==> src/rtl/sv32_ptw_pkg.sv <==
// sv32_ptw_pkg: shared Sv32 walker types, widths and constants
package sv32_ptw_pkg;
  localparam int VPN_W = 20;
  localparam int PPN_W = 22;
  localparam int ASID_W = 9;
  localparam int PA_W = 34;
  localparam int PTE_ADDR_BYTES = 4;
  localparam int PTE_OFS_W = $clog2(PTE_ADDR_BYTES);
  typedef enum logic [2:0] {IDLE, L1_REQ, L1_WAIT, L0_REQ, L0_WAIT, RESP} ptw_state_t;
  typedef struct packed {
    logic [11:0] ppn1;
    logic [9:0] ppn0;
    logic [1:0] rsw;
    logic d, a, g, u, x, w, r, v;
  } pte_t;
endpackage

==> src/rtl/sv32_pte_check.sv <==
// sv32_pte_check: classifies one returned PTE at the current walk level
// level=1 first level, level=0 second; ppn0/a/x/w/r/v are pte_t fields
// leaf: usable translation, next: descend one level, page_fault: reject
module sv32_pte_check #(parameter bit CHECK_A_BIT = 1'b1) (
  input logic level,
  input logic [9:0] ppn0,
  input logic a,
  input logic x,
  input logic w,
  input logic r,
  input logic v,
  output logic leaf,
  output logic next,
  output logic page_fault
);
  logic bad, is_leaf;
  always_comb begin
    bad = !v || (!r && w);
    is_leaf = r || x;
    // a first-level leaf must be 4MB aligned; a second-level pointer has nowhere to go
    page_fault = bad || (is_leaf ? (level && ppn0 != '0) || (CHECK_A_BIT && !a) : !level);
    leaf = !page_fault && is_leaf;
    next = !page_fault && !is_leaf;
  end
endmodule

==> src/rtl/sv32_ptw.sv <==
// sv32_ptw: Sv32 page-table walker serving ITLB misses, one walk at a time
// req_*: miss request (VPN, ASID) sampled with satp_PPN when req_ready
// mem_*: single outstanding PTE read, word-aligned 34-bit PA
// resp_*: leaf PTE or fault, held until resp_ready
module sv32_ptw
  import sv32_ptw_pkg::*;
#(parameter bit CHECK_A_BIT = 1'b1) (
  input logic CLK,
  input logic RST,
  input logic [PPN_W-1:0] satp_PPN,
  input logic req_valid,
  output logic req_ready,
  input logic [VPN_W-1:0] req_VPN,
  input logic [ASID_W-1:0] req_ASID,
  output logic mem_req_valid,
  input logic mem_req_ready,
  output logic [PA_W-1:0] mem_req_PA,
  input logic mem_resp_valid,
  input logic mem_resp_error,
  input logic [31:0] mem_resp_PTE,
  output logic resp_valid,
  input logic resp_ready,
  output logic [VPN_W-1:0] resp_VPN,
  output logic [ASID_W-1:0] resp_ASID,
  output logic [31:0] resp_PTE,
  output logic resp_superpage,
  output logic resp_page_fault,
  output logic resp_access_fault
);
  ptw_state_t state;
  pte_t pte;
  logic level, leaf, next, pf, ok;
  assign pte = mem_resp_PTE;
  assign level = state == L1_WAIT;
  assign ok = !mem_resp_error;
  sv32_pte_check #(.CHECK_A_BIT(CHECK_A_BIT)) u_check (
    .level(level),
    .ppn0(pte.ppn0),
    .a(pte.a),
    .x(pte.x),
    .w(pte.w),
    .r(pte.r),
    .v(pte.v),
    .leaf(leaf),
    .next(next),
    .page_fault(pf)
  );
  // resp_VPN/resp_ASID double as the latched request; satp only lives on in mem_req_PA
  always_ff @(posedge CLK or posedge RST)
    if (RST) begin
      state <= IDLE;
      req_ready <= 1'b1;
      mem_req_valid <= 1'b0;
      mem_req_PA <= '0;
      resp_valid <= 1'b0;
      resp_VPN <= '0;
      resp_ASID <= '0;
      resp_PTE <= '0;
      resp_superpage <= 1'b0;
      resp_page_fault <= 1'b0;
      resp_access_fault <= 1'b0;
    end else
      case (state)
        IDLE: if (req_valid) begin
          state <= L1_REQ;
          req_ready <= 1'b0;
          resp_VPN <= req_VPN;
          resp_ASID <= req_ASID;
          mem_req_valid <= 1'b1;
          mem_req_PA <= {satp_PPN, req_VPN[19:10], {PTE_OFS_W{1'b0}}};
        end
        L1_REQ, L0_REQ: if (mem_req_ready) begin
          mem_req_valid <= 1'b0;
          state <= state == L1_REQ ? L1_WAIT : L0_WAIT;
        end
        L1_WAIT, L0_WAIT: if (mem_resp_valid) begin
          if (ok && next) begin
            state <= L0_REQ;
            mem_req_valid <= 1'b1;
            mem_req_PA <= {pte.ppn1, pte.ppn0, resp_VPN[9:0], {PTE_OFS_W{1'b0}}};
          end else begin
            state <= RESP;
            resp_valid <= 1'b1;
            resp_access_fault <= mem_resp_error;
            resp_page_fault <= ok && pf;
            resp_PTE <= ok && leaf ? pte : '0;
            resp_superpage <= ok && leaf && level;
          end
        end
        RESP: if (resp_ready) begin
          state <= IDLE;
          req_ready <= 1'b1;
          resp_valid <= 1'b0;
          resp_PTE <= '0;
          resp_superpage <= 1'b0;
          resp_page_fault <= 1'b0;
          resp_access_fault <= 1'b0;
        end
        default: state <= IDLE;
      endcase
endmodule
==> config.mk <==
export PLATFORM = ihp-sg13g2
export DESIGN_NAME = sv32_ptw
export DESIGN_NICKNAME = d
export VERILOG_FILES = /design/src/rtl/sv32_ptw_pkg.sv /design/src/rtl/sv32_pte_check.sv /design/src/rtl/sv32_ptw.sv
export SDC_FILE = /design/constraint.sdc
export NUM_CORES = 1
export LEC_CHECK = 0
export ABC_CLOCK_PERIOD_IN_PS = 2400
export BUFFER_PORTS_ARGS = -buffer_cell sg13g2_buf_2
export CAP_MARGIN = 20
export CORE_ASPECT_RATIO = 0.6
export CORE_MARGIN = 17
export CORE_UTILIZATION = 40
export DETAILED_ROUTE_END_ITERATION = 12
export GPL_TIMING_DRIVEN = 0
export HOLD_SLACK_MARGIN = 0.02
export PLACE_DENSITY_LB_ADDON = 0.12
export SLEW_MARGIN = 10
export SYNTH_ARGS = -nofsm -noshare
export SYNTH_HDL_FRONTEND = slang
export SYNTH_SLANG_ARGS = --single-unit
==> constraint.sdc <==
create_clock -name CLK -period 2.4 [get_ports CLK]
set_input_delay 0.24 -clock CLK [delete_from_list [all_inputs] [get_ports CLK]]
set_output_delay 0.24 -clock CLK [all_outputs]
set_load 0.1 [all_outputs]
==> impl_metrics.json, run 1 <==
{
  "reg2reg_slack_ns": 0.68,
  "hold_viol_final": 0,
  "die_x_um": 219.7,
  "final_common_cell": "buf_2",
  "cts_tree": "done",
  "fin_crit_sh_pct": 71.65,
  "slew-limit-headroom_pct": 87.67,
  "violations": "max-fanout violations",
  "intPower_w": 0.005351,
  "ys_top_cells_by_area": "dfrbpq_1, mux2_1, o21ai_1, nand2_1, inv_1",
  "clockBufferDepth": 2,
  "ant_nets": 0,
  "start_util_pct": 42.20,
  "endpoint_kind": "register",
  "syn-cell-area_um2": 8275,
  "synth.avg_cell_area_um2": 21.72,
  "status": "finished with violations",
  "finalPower_w": 0.009068,
  "root_buffer": "buf_8",
  "hp-class": "in2reg",
  "die_h_um": 145.4,
  "track_usage_pct": 8.349,
  "cp.arrival_ns": 1.90,
  "max-vdd-ir-drop_mv": 15.51,
  "crit_fanout": 8,
  "syn2layout_area_growth_pct": 33.46,
  "routed-via-count": 3563,
  "postCtsSetupRepairBufs": 0,
  "r2r-start": "state[1]",
  "detail_route.iter0.violations": 112,
  "p_per_area_nw_per_um2": 821.0,
  "ioPinCount": 191,
  "clk_pin_slew_ns": 0.03,
  "grt_overflow_total": 0,
  "coreArea_um2": 19610,
  "sequentialPowerShare_pct": 38.0,
  "wl_per_cell_um": 31.78,
  "hpwl_um": 16390,
  "yosysSeqAreaShare_pct": 59.79,
  "r2r-end": "resp_ASID[6]",
  "cts.sink_count": 101,
  "final_nets": 713,
  "final_layout_size_suffix_gt1_share_pct": 34.97,
  "rsz0062_at_grt": "false",
  "clkLatencyLatePin_ns": 0.30,
  "setup_violations": 0,
  "whs_endpoint": "resp_PTE[5]",
  "antenna_found_initial": 0,
  "min_from": "mem_resp_PTE[5]",
  "viasPerCell": 5.638,
  "period_needed_ns": 1.720,
  "drtPass1Iterations": 4,
  "place_ws_ns": 0.5689,
  "taps": 0,
  "slew_viol_final": 0,
  "r2r_cells": 8,
  "grt_max_degree": 17,
  "yosysTopAreaCell": "dfrbpq_1",
  "fin_ws_ns": 0.6805,
  "gp_congestion": 0.5479,
  "final_cell_mix": "buf_2, dfrbpq_1, mux2_1",
  "finClkSkew_ns": 0.003428,
  "cts_hold_buf": 0,
  "routed_wl_um": 20090,
  "portBuffers": 188,
  "h-tree-depth": 4,
  "yosysUniqueCellTypes": 27,
  "max_cap_viol_count": 0,
  "yosys_register_bits": 101,
  "fmax_ghz": 0.5816,
  "cp-start-kind": "register",
  "fin_util_pct": 56.32,
  "swShare_pct": 40.98,
  "worstSetupPathType": "reg2reg",
  "grt_pass1_vias": 4057,
  "drv_fanout": 1,
  "crit_start": "state[1]",
  "n_antenna_cell": 0,
  "grt_pass1_wl_um": 29490,
  "required_ns": 2.58,
  "power_frac_comb_pct": 45.0,
  "synth_top_area_share_pct": 59.79,
  "finish.instance_area_um2": 11040,
  "cts_made_buffers": 17,
  "synthCells": 381,
  "num_rows": 28,
  "die-area_um2": 31950,
  "worstHoldPathCells": 3,
  "worst_pin_slew_ns": 0.3092,
  "cts_resized": 0,
  "drc": 0,
  "placed_cell_area_um2": 10240,
  "netSwitchingPower_w": 0.003716,
  "synth_warnings": 1,
  "pwr-share-clk_pct": 16.9,
  "p_leak_nw": 616.6
}
==> logic make-up (layout without fill, tap and decap cells) <==
kind of cell	after synthesis	count (layout)	share of synthesized area, %
xor+xnor	2	2	0.3508
flops	101	101	59.79
mux	93	93	20.39
other cells	1	2	0.08770
simple gates	75	75	7.455
buf+inv	58	308	6.117
compound gates	51	51	5.808
==> final cells by class <==
class	count	area (um2)
Buffer	23	315.7
Clock buffer	17	749.3
Clock inverter	11	59.88
Fill cell	1068	8566
Inverter	35	190.5
Multi-Input combinational cell	221	2814
Sequential cell	101	4948
Tie cell	2	14.52
Timing Repair Buffer	222	1952
==> state kept, by name, indices dropped and copies added (netlist names) <==
| name | count |
|---|---|
| resp_page_fault | 1 |
| resp_PTE | 31 |
| mem_req_PA | 32 |
| mem_req_valid | 1 |
| req_ready | 1 |
| resp_superpage | 1 |
| resp_ASID | 9 |
| state | 3 |
| resp_access_fault | 1 |
| resp_VPN | 20 |
| resp_valid | 1 |
==> how the worst max path moves through the flow <==
stage                          end  slack, ns  depth (start not counted)
floorplan           mem_req_PA[10]       0.21                          1
global placement    mem_req_PA[18]      -0.57                          2
detailed placement  mem_req_PA[13]       0.57                          9
CTS                   resp_ASID[5]       0.67                          8
global route          resp_PTE[19]       0.53                         10
finish                resp_ASID[6]       0.68                          8
==> routing by layer <==
layer	share of wire, %	vias up	GRT usage (%)	wire [um]
Metal1	-	1861	-	-
Metal2	49	1650	18.87	9872
Metal3	50	48	14.89	10010
Metal4	0.97	4	0	195
Metal5	0.055	-	0	11
==> synth_stat cells <==
master,number
a21oi_1,4
a221oi_1,2
a22oi_1,4
and2_1,2
and3_1,1
and4_1,1
buf_1,9
buf_16,3
buf_2,10
buf_8,1
dfrbpq_1,101
inv_1,35
mux2_1,93
nand2_1,51
nand2b_1,3
nand3b_1,4
nand4_1,1
nor2_1,5
nor2_2,1
nor2b_1,2
nor3_1,1
nor3_2,1
nor4_1,2
o21ai_1,41
tielo,1
xnor2_1,1
xor2_1,1
==> power groups by stage <==
| stage | Clock, W | Sequential, W | Combinational [W] |
|---|---|---|---|
| final | 0.00153 | 0.00345 | 0.00408 |
| after global routing | 0.00163 | 0.00351 | 0.00426 |
| after CTS | 0.00155 | 0.00345 | 0.00412 |
| after detailed placement | 0 | 0.00346 | 0.00412 |
| after global placement | 0 | 0.00347 | 0.00403 |
| after floorplan | 0 | 0.00560 | 0.00109 |
==> per-stage QoR <==
stage               TNS (ns)  instances  hold WS [ns]
floorplan                  0        382        0.2674
global placement      -53.97        570        0.2711
detailed placement         0        604        0.2749
CTS                        0        632       0.09124
global route               0        632       0.09335
finish                     0        632        0.1170
==> critical path, stage by stage (launching register included) <==
cell      delay, ns
dfrbpq_1       0.21
buf_1          0.11
buf_1          0.20
nand3b_1       0.14
buf_2          0.12
buf_1          0.24
buf_2          0.16
buf_1          0.21
mux2_1         0.21
Power figures use the tool's default switching activity.
==> inputs of run 2 (changes only) <==
--- a/config.mk
+++ b/config.mk
@@ -5,7 +5,7 @@
 export SDC_FILE = /design/constraint.sdc
 export NUM_CORES = 1
 export LEC_CHECK = 0
-export ABC_CLOCK_PERIOD_IN_PS = 2400
+export ABC_CLOCK_PERIOD_IN_PS = 1500
 export BUFFER_PORTS_ARGS = -buffer_cell sg13g2_buf_2
 export CAP_MARGIN = 20
 export CORE_ASPECT_RATIO = 0.6
==> constraint.sdc (replaced) <==
create_clock -name CLK -period 1.5 [get_ports CLK]
set_input_delay 0.15 -clock CLK [delete_from_list [all_inputs] [get_ports CLK]]
set_output_delay 0.15 -clock CLK [all_outputs]
set_load 0.1 [all_outputs]
==> run 2 against run 1 <==
The run still ends with max-fanout violations unresolved. Clock-buffer cell count stayed put. Critical path type unchanged. Clock skew hardly changed. Critical path depth stayed put. Worst setup slack worse by 0.58 ns. Maximum frequency is 23% higher. Combinational power is 63% higher. Largest cell class unchanged. Highest routed layer is now Metal4. Die area stayed put.
==> impl_metrics.json, run 2 (synthesis results as in run 1) <==
{
  "drc": 0,
  "slowest_delay_ns": 0.26,
  "antenna_found_initial": 0,
  "cts_made_buffers": 17,
  "gp_congestion": 0.5442,
  "track_usage_pct": 8.467,
  "hold_viol_final": 0,
  "h-tree-depth": 4,
  "netSwitchingPower_w": 0.005972,
  "clockBufferDepth": 2,
  "path_depth": 8,
  "p_per_area_nw_per_um2": 1276,
  "cts_tree": "done",
  "max_cap_viol_count": 0,
  "required_ns": 1.66,
  "ioPinCount": 191,
  "grt_max_degree": 17,
  "syn2layout_area_growth_pct": 38.35,
  "pwr-share-clk_pct": 16.7,
  "max-vdd-ir-drop_mv": 13.79,
  "status": "finished with violations",
  "clkLatencyLatePin_ns": 0.30,
  "final_nets": 736,
  "hpwl_um": 16480,
  "routed_wl_um": 20620,
  "ant_nets": 0,
  "fin_crit_sh_pct": 93.29,
  "drtPass1Iterations": 4,
  "fmax_ghz": 0.7146,
  "finalPower_w": 0.01461,
  "hp-class": "in2reg",
  "final_common_cell": "buf_2",
  "root_buffer": "buf_8",
  "wl_per_cell_um": 31.47,
  "violations": "max-fanout violations",
  "start_util_pct": 42.20,
  "routed-via-count": 3616,
  "drv_fanout": 1,
  "crit_buf_inv": 3,
  "num_rows": 28,
  "r2r_cells": 8,
  "clk_pin_slew_ns": 0.03,
  "wl_metal3_um": 10100,
  "endpoint_kind": "register",
  "setup_violations": 0,
  "routed.top_layer": "Metal4",
  "die-area_um2": 31950,
  "final_layout_size_suffix_gt1_share_pct": 36.34,
  "grt_pass1_vias": 4049,
  "die_x_um": 219.7,
  "worstHoldPathCells": 3,
  "finClkSkew_ns": 0.003375,
  "p_leak_nw": 604.1,
  "portBuffers": 188,
  "coreArea_um2": 19610,
  "swShare_pct": 40.88,
  "wl_metal2_um": 10280,
  "sequentialPowerShare_pct": 37.8,
  "cp_slowest_cell": "dfrbpq_1",
  "holdWs_ns": 0.03888,
  "period_needed_ns": 1.399,
  "slew-limit-headroom_pct": 89.21,
  "final_cell_mix": "buf_2, dfrbpq_1, mux2_1",
  "fin_setup_tns_ns": 0,
  "die_h_um": 145.4,
  "top_regs": "mem_req_PA (32), resp_PTE (31), resp_VPN (20)",
  "worst_pin_slew_ns": 0.2704,
  "rsz0062_at_grt": "false",
  "slew_viol_final": 0,
  "cp_top_family": "buffers and inverters",
  "grt_overflow_total": 0,
  "cts.sink_count": 101,
  "detail_route.iter0.violations": 143,
  "crit_fanout": 8,
  "n_antenna_cell": 0,
  "power_frac_comb_pct": 45.5,
  "cp_cell_sequence": "xnor2_1 > nor2_2 > and2_1 > o21ai_1 > buf_1 > buf_2 > buf_1 > o21ai_1",
  "cp.arrival_ns": 1.56,
  "viasPerCell": 5.521,
  "worstSetupPathType": "reg2reg",
  "grt_pass1_wl_um": 29890,
  "regMostFlops": "mem_req_PA",
  "dr_wl_metal4_um": 233,
  "taps": 0,
  "intPower_w": 0.008638,
  "largest_register_ffs": 32,
  "cp-start-kind": "register"
}
-- run 2: cell count changes in the layout (fill, tap and decap cells not counted), sizes merged --
cell,previous run,this run
buf,262,265
dlygate4sd3,0,20
-- run 2: repair_timing --
item                       in CTS  in global routing
setup buffers                   0                  4
pin swaps                       0                  2
setup endpoints to repair      57                 59
hold buffers                    7                 13
gates resized for setup         8                 10
hold endpoints to repair        7                 13
-- run 2: worst min-delay path, stage by stage --
cell and delay [ns]:
buf_2 0.06, inv_1 0.03, o21ai_1 0.06
-- run 2: final timing paths --
path                                   from           end  slack, ns
setup reg to reg                   state[2]  resp_PTE[12]       0.10
max in group asynchronous               RST   resp_VPN[0]       0.56
setup / recovery                   state[2]  resp_PTE[12]       0.10
hold reg to reg                resp_PTE[23]  resp_PTE[23]       0.28
hold / removal             mem_resp_PTE[24]  resp_PTE[24]       0.04
min in group asynchronous               RST  resp_PTE[28]       0.24
-- run 2: routing by layer --
layer	track usage, %	vias to the layer above
Metal2	19.10	1675
Metal3	15.13	39
Metal1	-	1902
Metal5	0	-
Metal4	0	0
-- run 2: power groups by stage --
stage	sequential (W)	combinational, W	clock [W]
3_3_place_gp	0.00552	0.00645	0
6_report	0.00552	0.00665	0.00244
2_1_floorplan	0.00894	0.00174	0
5_1_grt	0.00562	0.00693	0.00259
3_5_place_dp	0.00554	0.00660	0
4_1_cts	0.00553	0.00663	0.00248
-- run 2: layout make-up --
| cell class | instances | area, um2 |
|---|---|---|
| fillers | 1022 | 8161 |
| flip-flops and latches | 101 | 4948 |
| multi-input cells | 221 | 2821 |
| repair buffers | 245 | 2346 |
| clock buffers | 17 | 749.3 |
| plain buffers | 23 | 317.5 |
| inverters | 35 | 192.3 |
| clock inverters | 11 | 59.88 |
| tie cells | 2 | 14.52 |
-- run 2: metrics by stage --
stage | worst slack, ns | instances | area (um2) | util [%]
6_report | 0.1007 | 655 | 11450 | 58.38
5_1_grt | 0.001922 | 655 | 11450 | 58.38
4_1_cts | 0.01442 | 638 | 11170 | 56.96
3_5_place_dp | -0.2572 | 603 | 10230 | 52.17
3_3_place_gp | -0.1890 | 570 | 9990 | 50.94
2_1_floorplan | 0.2589 | 382 | 8285 | -
==> inputs of run 3 (changes only) <==
--- a/config.mk
+++ b/config.mk
@@ -5,12 +5,12 @@
 export SDC_FILE = /design/constraint.sdc
 export NUM_CORES = 1
 export LEC_CHECK = 0
-export ABC_CLOCK_PERIOD_IN_PS = 1500
-export BUFFER_PORTS_ARGS = -buffer_cell sg13g2_buf_2
+export ABC_CLOCK_PERIOD_IN_PS = 1600
+export BUFFER_PORTS_ARGS = -buffer_cell sg13g2_buf_4
 export CAP_MARGIN = 20
 export CORE_ASPECT_RATIO = 0.6
 export CORE_MARGIN = 17
-export CORE_UTILIZATION = 40
+export CORE_UTILIZATION = 50
 export DETAILED_ROUTE_END_ITERATION = 12
 export GPL_TIMING_DRIVEN = 0
 export HOLD_SLACK_MARGIN = 0.02
==> constraint.sdc (replaced) <==
create_clock -name CLK -period 1.6 [get_ports CLK]
set_input_delay 0.16 -clock CLK [delete_from_list [all_inputs] [get_ports CLK]]
set_output_delay 0.16 -clock CLK [all_outputs]
set_load 0.1 [all_outputs]
==> run 3 against run 2 <==
Critical path type unchanged. Sequential cell count unchanged. Worst setup slack better by 0.025 ns. The flow still finishes with violations (max-fanout violations). Largest power group unchanged. Core utilization up 20 points.
==> impl_metrics.json, run 3 (synthesis results as in run 1) <==
{
  "hp-class": "in2reg",
  "max-vdd-ir-drop_mv": 13.76,
  "crit_buf_inv": 6,
  "grt_overflow_total": 0,
  "clk_pin_slew_ns": 0.03,
  "finish.instance_area_um2": 12190,
  "p_per_area_nw_per_um2": 1164,
  "top_regs": "mem_req_PA (32), resp_PTE (31), resp_VPN (20)",
  "slew-limit-headroom_pct": 88.83,
  "grt_pass1_wl_um": 30510,
  "portBuffers": 188,
  "cp_cell_sequence": "buf_1 > buf_4 > nor2_1 > a22oi_1 > buf_2 > buf_2 > buf_2 > buf_2 > nand2_1 > o21ai_1",
  "worstSetupPathType": "reg2reg",
  "die_h_um": 133.7,
  "swShare_pct": 39.82,
  "routed-via-count": 3605,
  "setup_violations": 0,
  "drv_fanout": 1,
  "rsz0062_at_grt": "false",
  "regMostFlops": "mem_req_PA",
  "finClkSkew_ns": 0.004857,
  "detail_route.iter0.violations": 187,
  "cp_slowest_cell": "dfrbpq_1",
  "die-area_um2": 26740,
  "violations": "max-fanout violations",
  "netSwitchingPower_w": 0.005651,
  "sequentialPowerShare_pct": 36.8,
  "min_from": "mem_resp_PTE[4]",
  "grt_pass1_vias": 4119,
  "holdWs_ns": 0.03750,
  "num_rows": 25,
  "wl_metal2_um": 10290,
  "cp_top_family": "buffers and inverters",
  "pwr-share-clk_pct": 16.1,
  "dr_wl_metal4_um": 272,
  "finalPower_w": 0.01419,
  "cpMostUsedCell": "buf_2",
  "worstHoldPathCells": 3,
  "period_needed_ns": 1.474,
  "drc": 0,
  "fmax_ghz": 0.6785,
  "worst_pin_slew_ns": 0.2800,
  "p_leak_nw": 346.6,
  "r2r-end": "resp_PTE[13]",
  "coreArea_um2": 15650,
  "cts_made_buffers": 17,
  "gp_congestion": 0.5909,
  "max_cap_viol_count": 0,
  "fin_crit_sh_pct": 92.12,
  "wl_metal3_um": 9980,
  "final_layout_size_suffix_gt1_share_pct": 35.84,
  "required_ns": 1.76,
  "r2r_cells": 10,
  "clkLatencyLatePin_ns": 0.30,
  "cts_tree": "done",
  "hpwl_um": 16630,
  "drtPass1Iterations": 4,
  "viasPerCell": 5.642,
  "wl_per_cell_um": 32.15,
  "endpoint_kind": "register",
  "track_usage_pct": 10.43,
  "grt_max_degree": 17,
  "n_fill_cell": 584,
  "start_util_pct": 52.88,
  "status": "finished with violations",
  "root_buffer": "buf_8",
  "cts.sink_count": 101,
  "n_antenna_cell": 0,
  "slew_viol_final": 0,
  "routed_wl_um": 20540,
  "final_cell_mix": "buf_4, dfrbpq_1, mux2_1",
  "intPower_w": 0.008539,
  "whs_endpoint": "resp_PTE[4]",
  "cp-start-kind": "register",
  "cp.arrival_ns": 1.63,
  "slowest_delay_ns": 0.22,
  "placed_cell_area_um2": 11270,
  "syn2layout_area_growth_pct": 47.36,
  "fin_util_pct": 77.92,
  "largest_register_ffs": 32,
  "ant_nets": 0,
  "power_frac_comb_pct": 47.1,
  "antenna_found_initial": 0,
  "fin_cells": 639,
  "taps": 0,
  "die_x_um": 200.1,
  "final_common_cell": "buf_4",
  "reg2reg_slack_ns": 0.13,
  "clockBufferDepth": 2,
  "ioPinCount": 191,
  "final_nets": 720,
  "dpl.cell_count": 605,
  "hold_viol_final": 0,
  "r2r-start": "state[1]",
  "h-tree-depth": 4,
  "crit_fanout": 8
}
run 3: per-layer routing:
layer | part of all wire, % | vias up | track usage (%)
Metal5 | 0 | - | 0
Metal2 | 50 | 1696 | 23.80
Metal1 | - | 1871 | -
Metal4 | 1.3 | 0 | 0.08409
Metal3 | 49 | 38 | 18.40
run 3: power by group through the flow:
stage               logic (W)  clock network [W]  registers [W]
floorplan             0.00163                  0        0.00838
global placement      0.00650                  0        0.00522
CTS                   0.00670            0.00231        0.00522
finish                0.00669            0.00229        0.00522
global route          0.00694            0.00241        0.00531
detailed placement    0.00668                  0        0.00523
run 3: worst max-delay path by stage:
stage | startpoint | depth (start not counted) | endpoint
after global routing | state[1] | 10 | resp_PTE[13]
final | state[1] | 10 | resp_PTE[13]
after global placement | RST | 2 | mem_req_PA[26]
after CTS | state[2] | 6 | mem_req_PA[30]
after floorplan | RST | 1 | mem_req_PA[10]
after detailed placement | mem_resp_PTE[3] | 9 | mem_req_PA[30]
run 3: stage by stage:
| stage | TNS (ns) | setup slack [ns] |
|---|---|---|
| 2_1_floorplan | 0 | 0.3489 |
| 3_3_place_gp | -4.228 | -0.06164 |
| 3_5_place_dp | -4.397 | -0.1502 |
| 4_1_cts | 0 | 0.01201 |
| 5_1_grt | 0 | 0.01837 |
| 6_report | 0 | 0.1262 |
run 3: worst register-to-register path, delay by kind of cell, from the launching register on:
kind	cells	stage delay, ns
AND/OR/NAND/NOR	2	0.16
buffers and inverters	6	0.79
AO/OA/AOI/OAI	2	0.17
flip-flops	1	0.22
run 3: timing repair:
item / 4_1_cts / 5_1_grt
pin swaps: 0 / 0
setup buffers: 0 / 0
hold buffers: 0 / 6
hold endpoints to repair: 0 / 6
setup endpoints to repair: 23 / 48
gates resized for setup: 4 / 4
run 3: final cells by class:
class                           count  area (um2)  share of cell area [%]
Timing Repair Buffer              229        3097                   25.40
Sequential cell                   101        4948                   40.57
Buffer                             23       315.7                   2.589
Clock inverter                     11       59.88                  0.4910
Tie cell                            2       14.52                  0.1190
Inverter                           35       192.3                   1.577
Multi-Input combinational cell    221        2818                   23.11
Clock buffer                       17       749.3                   6.145
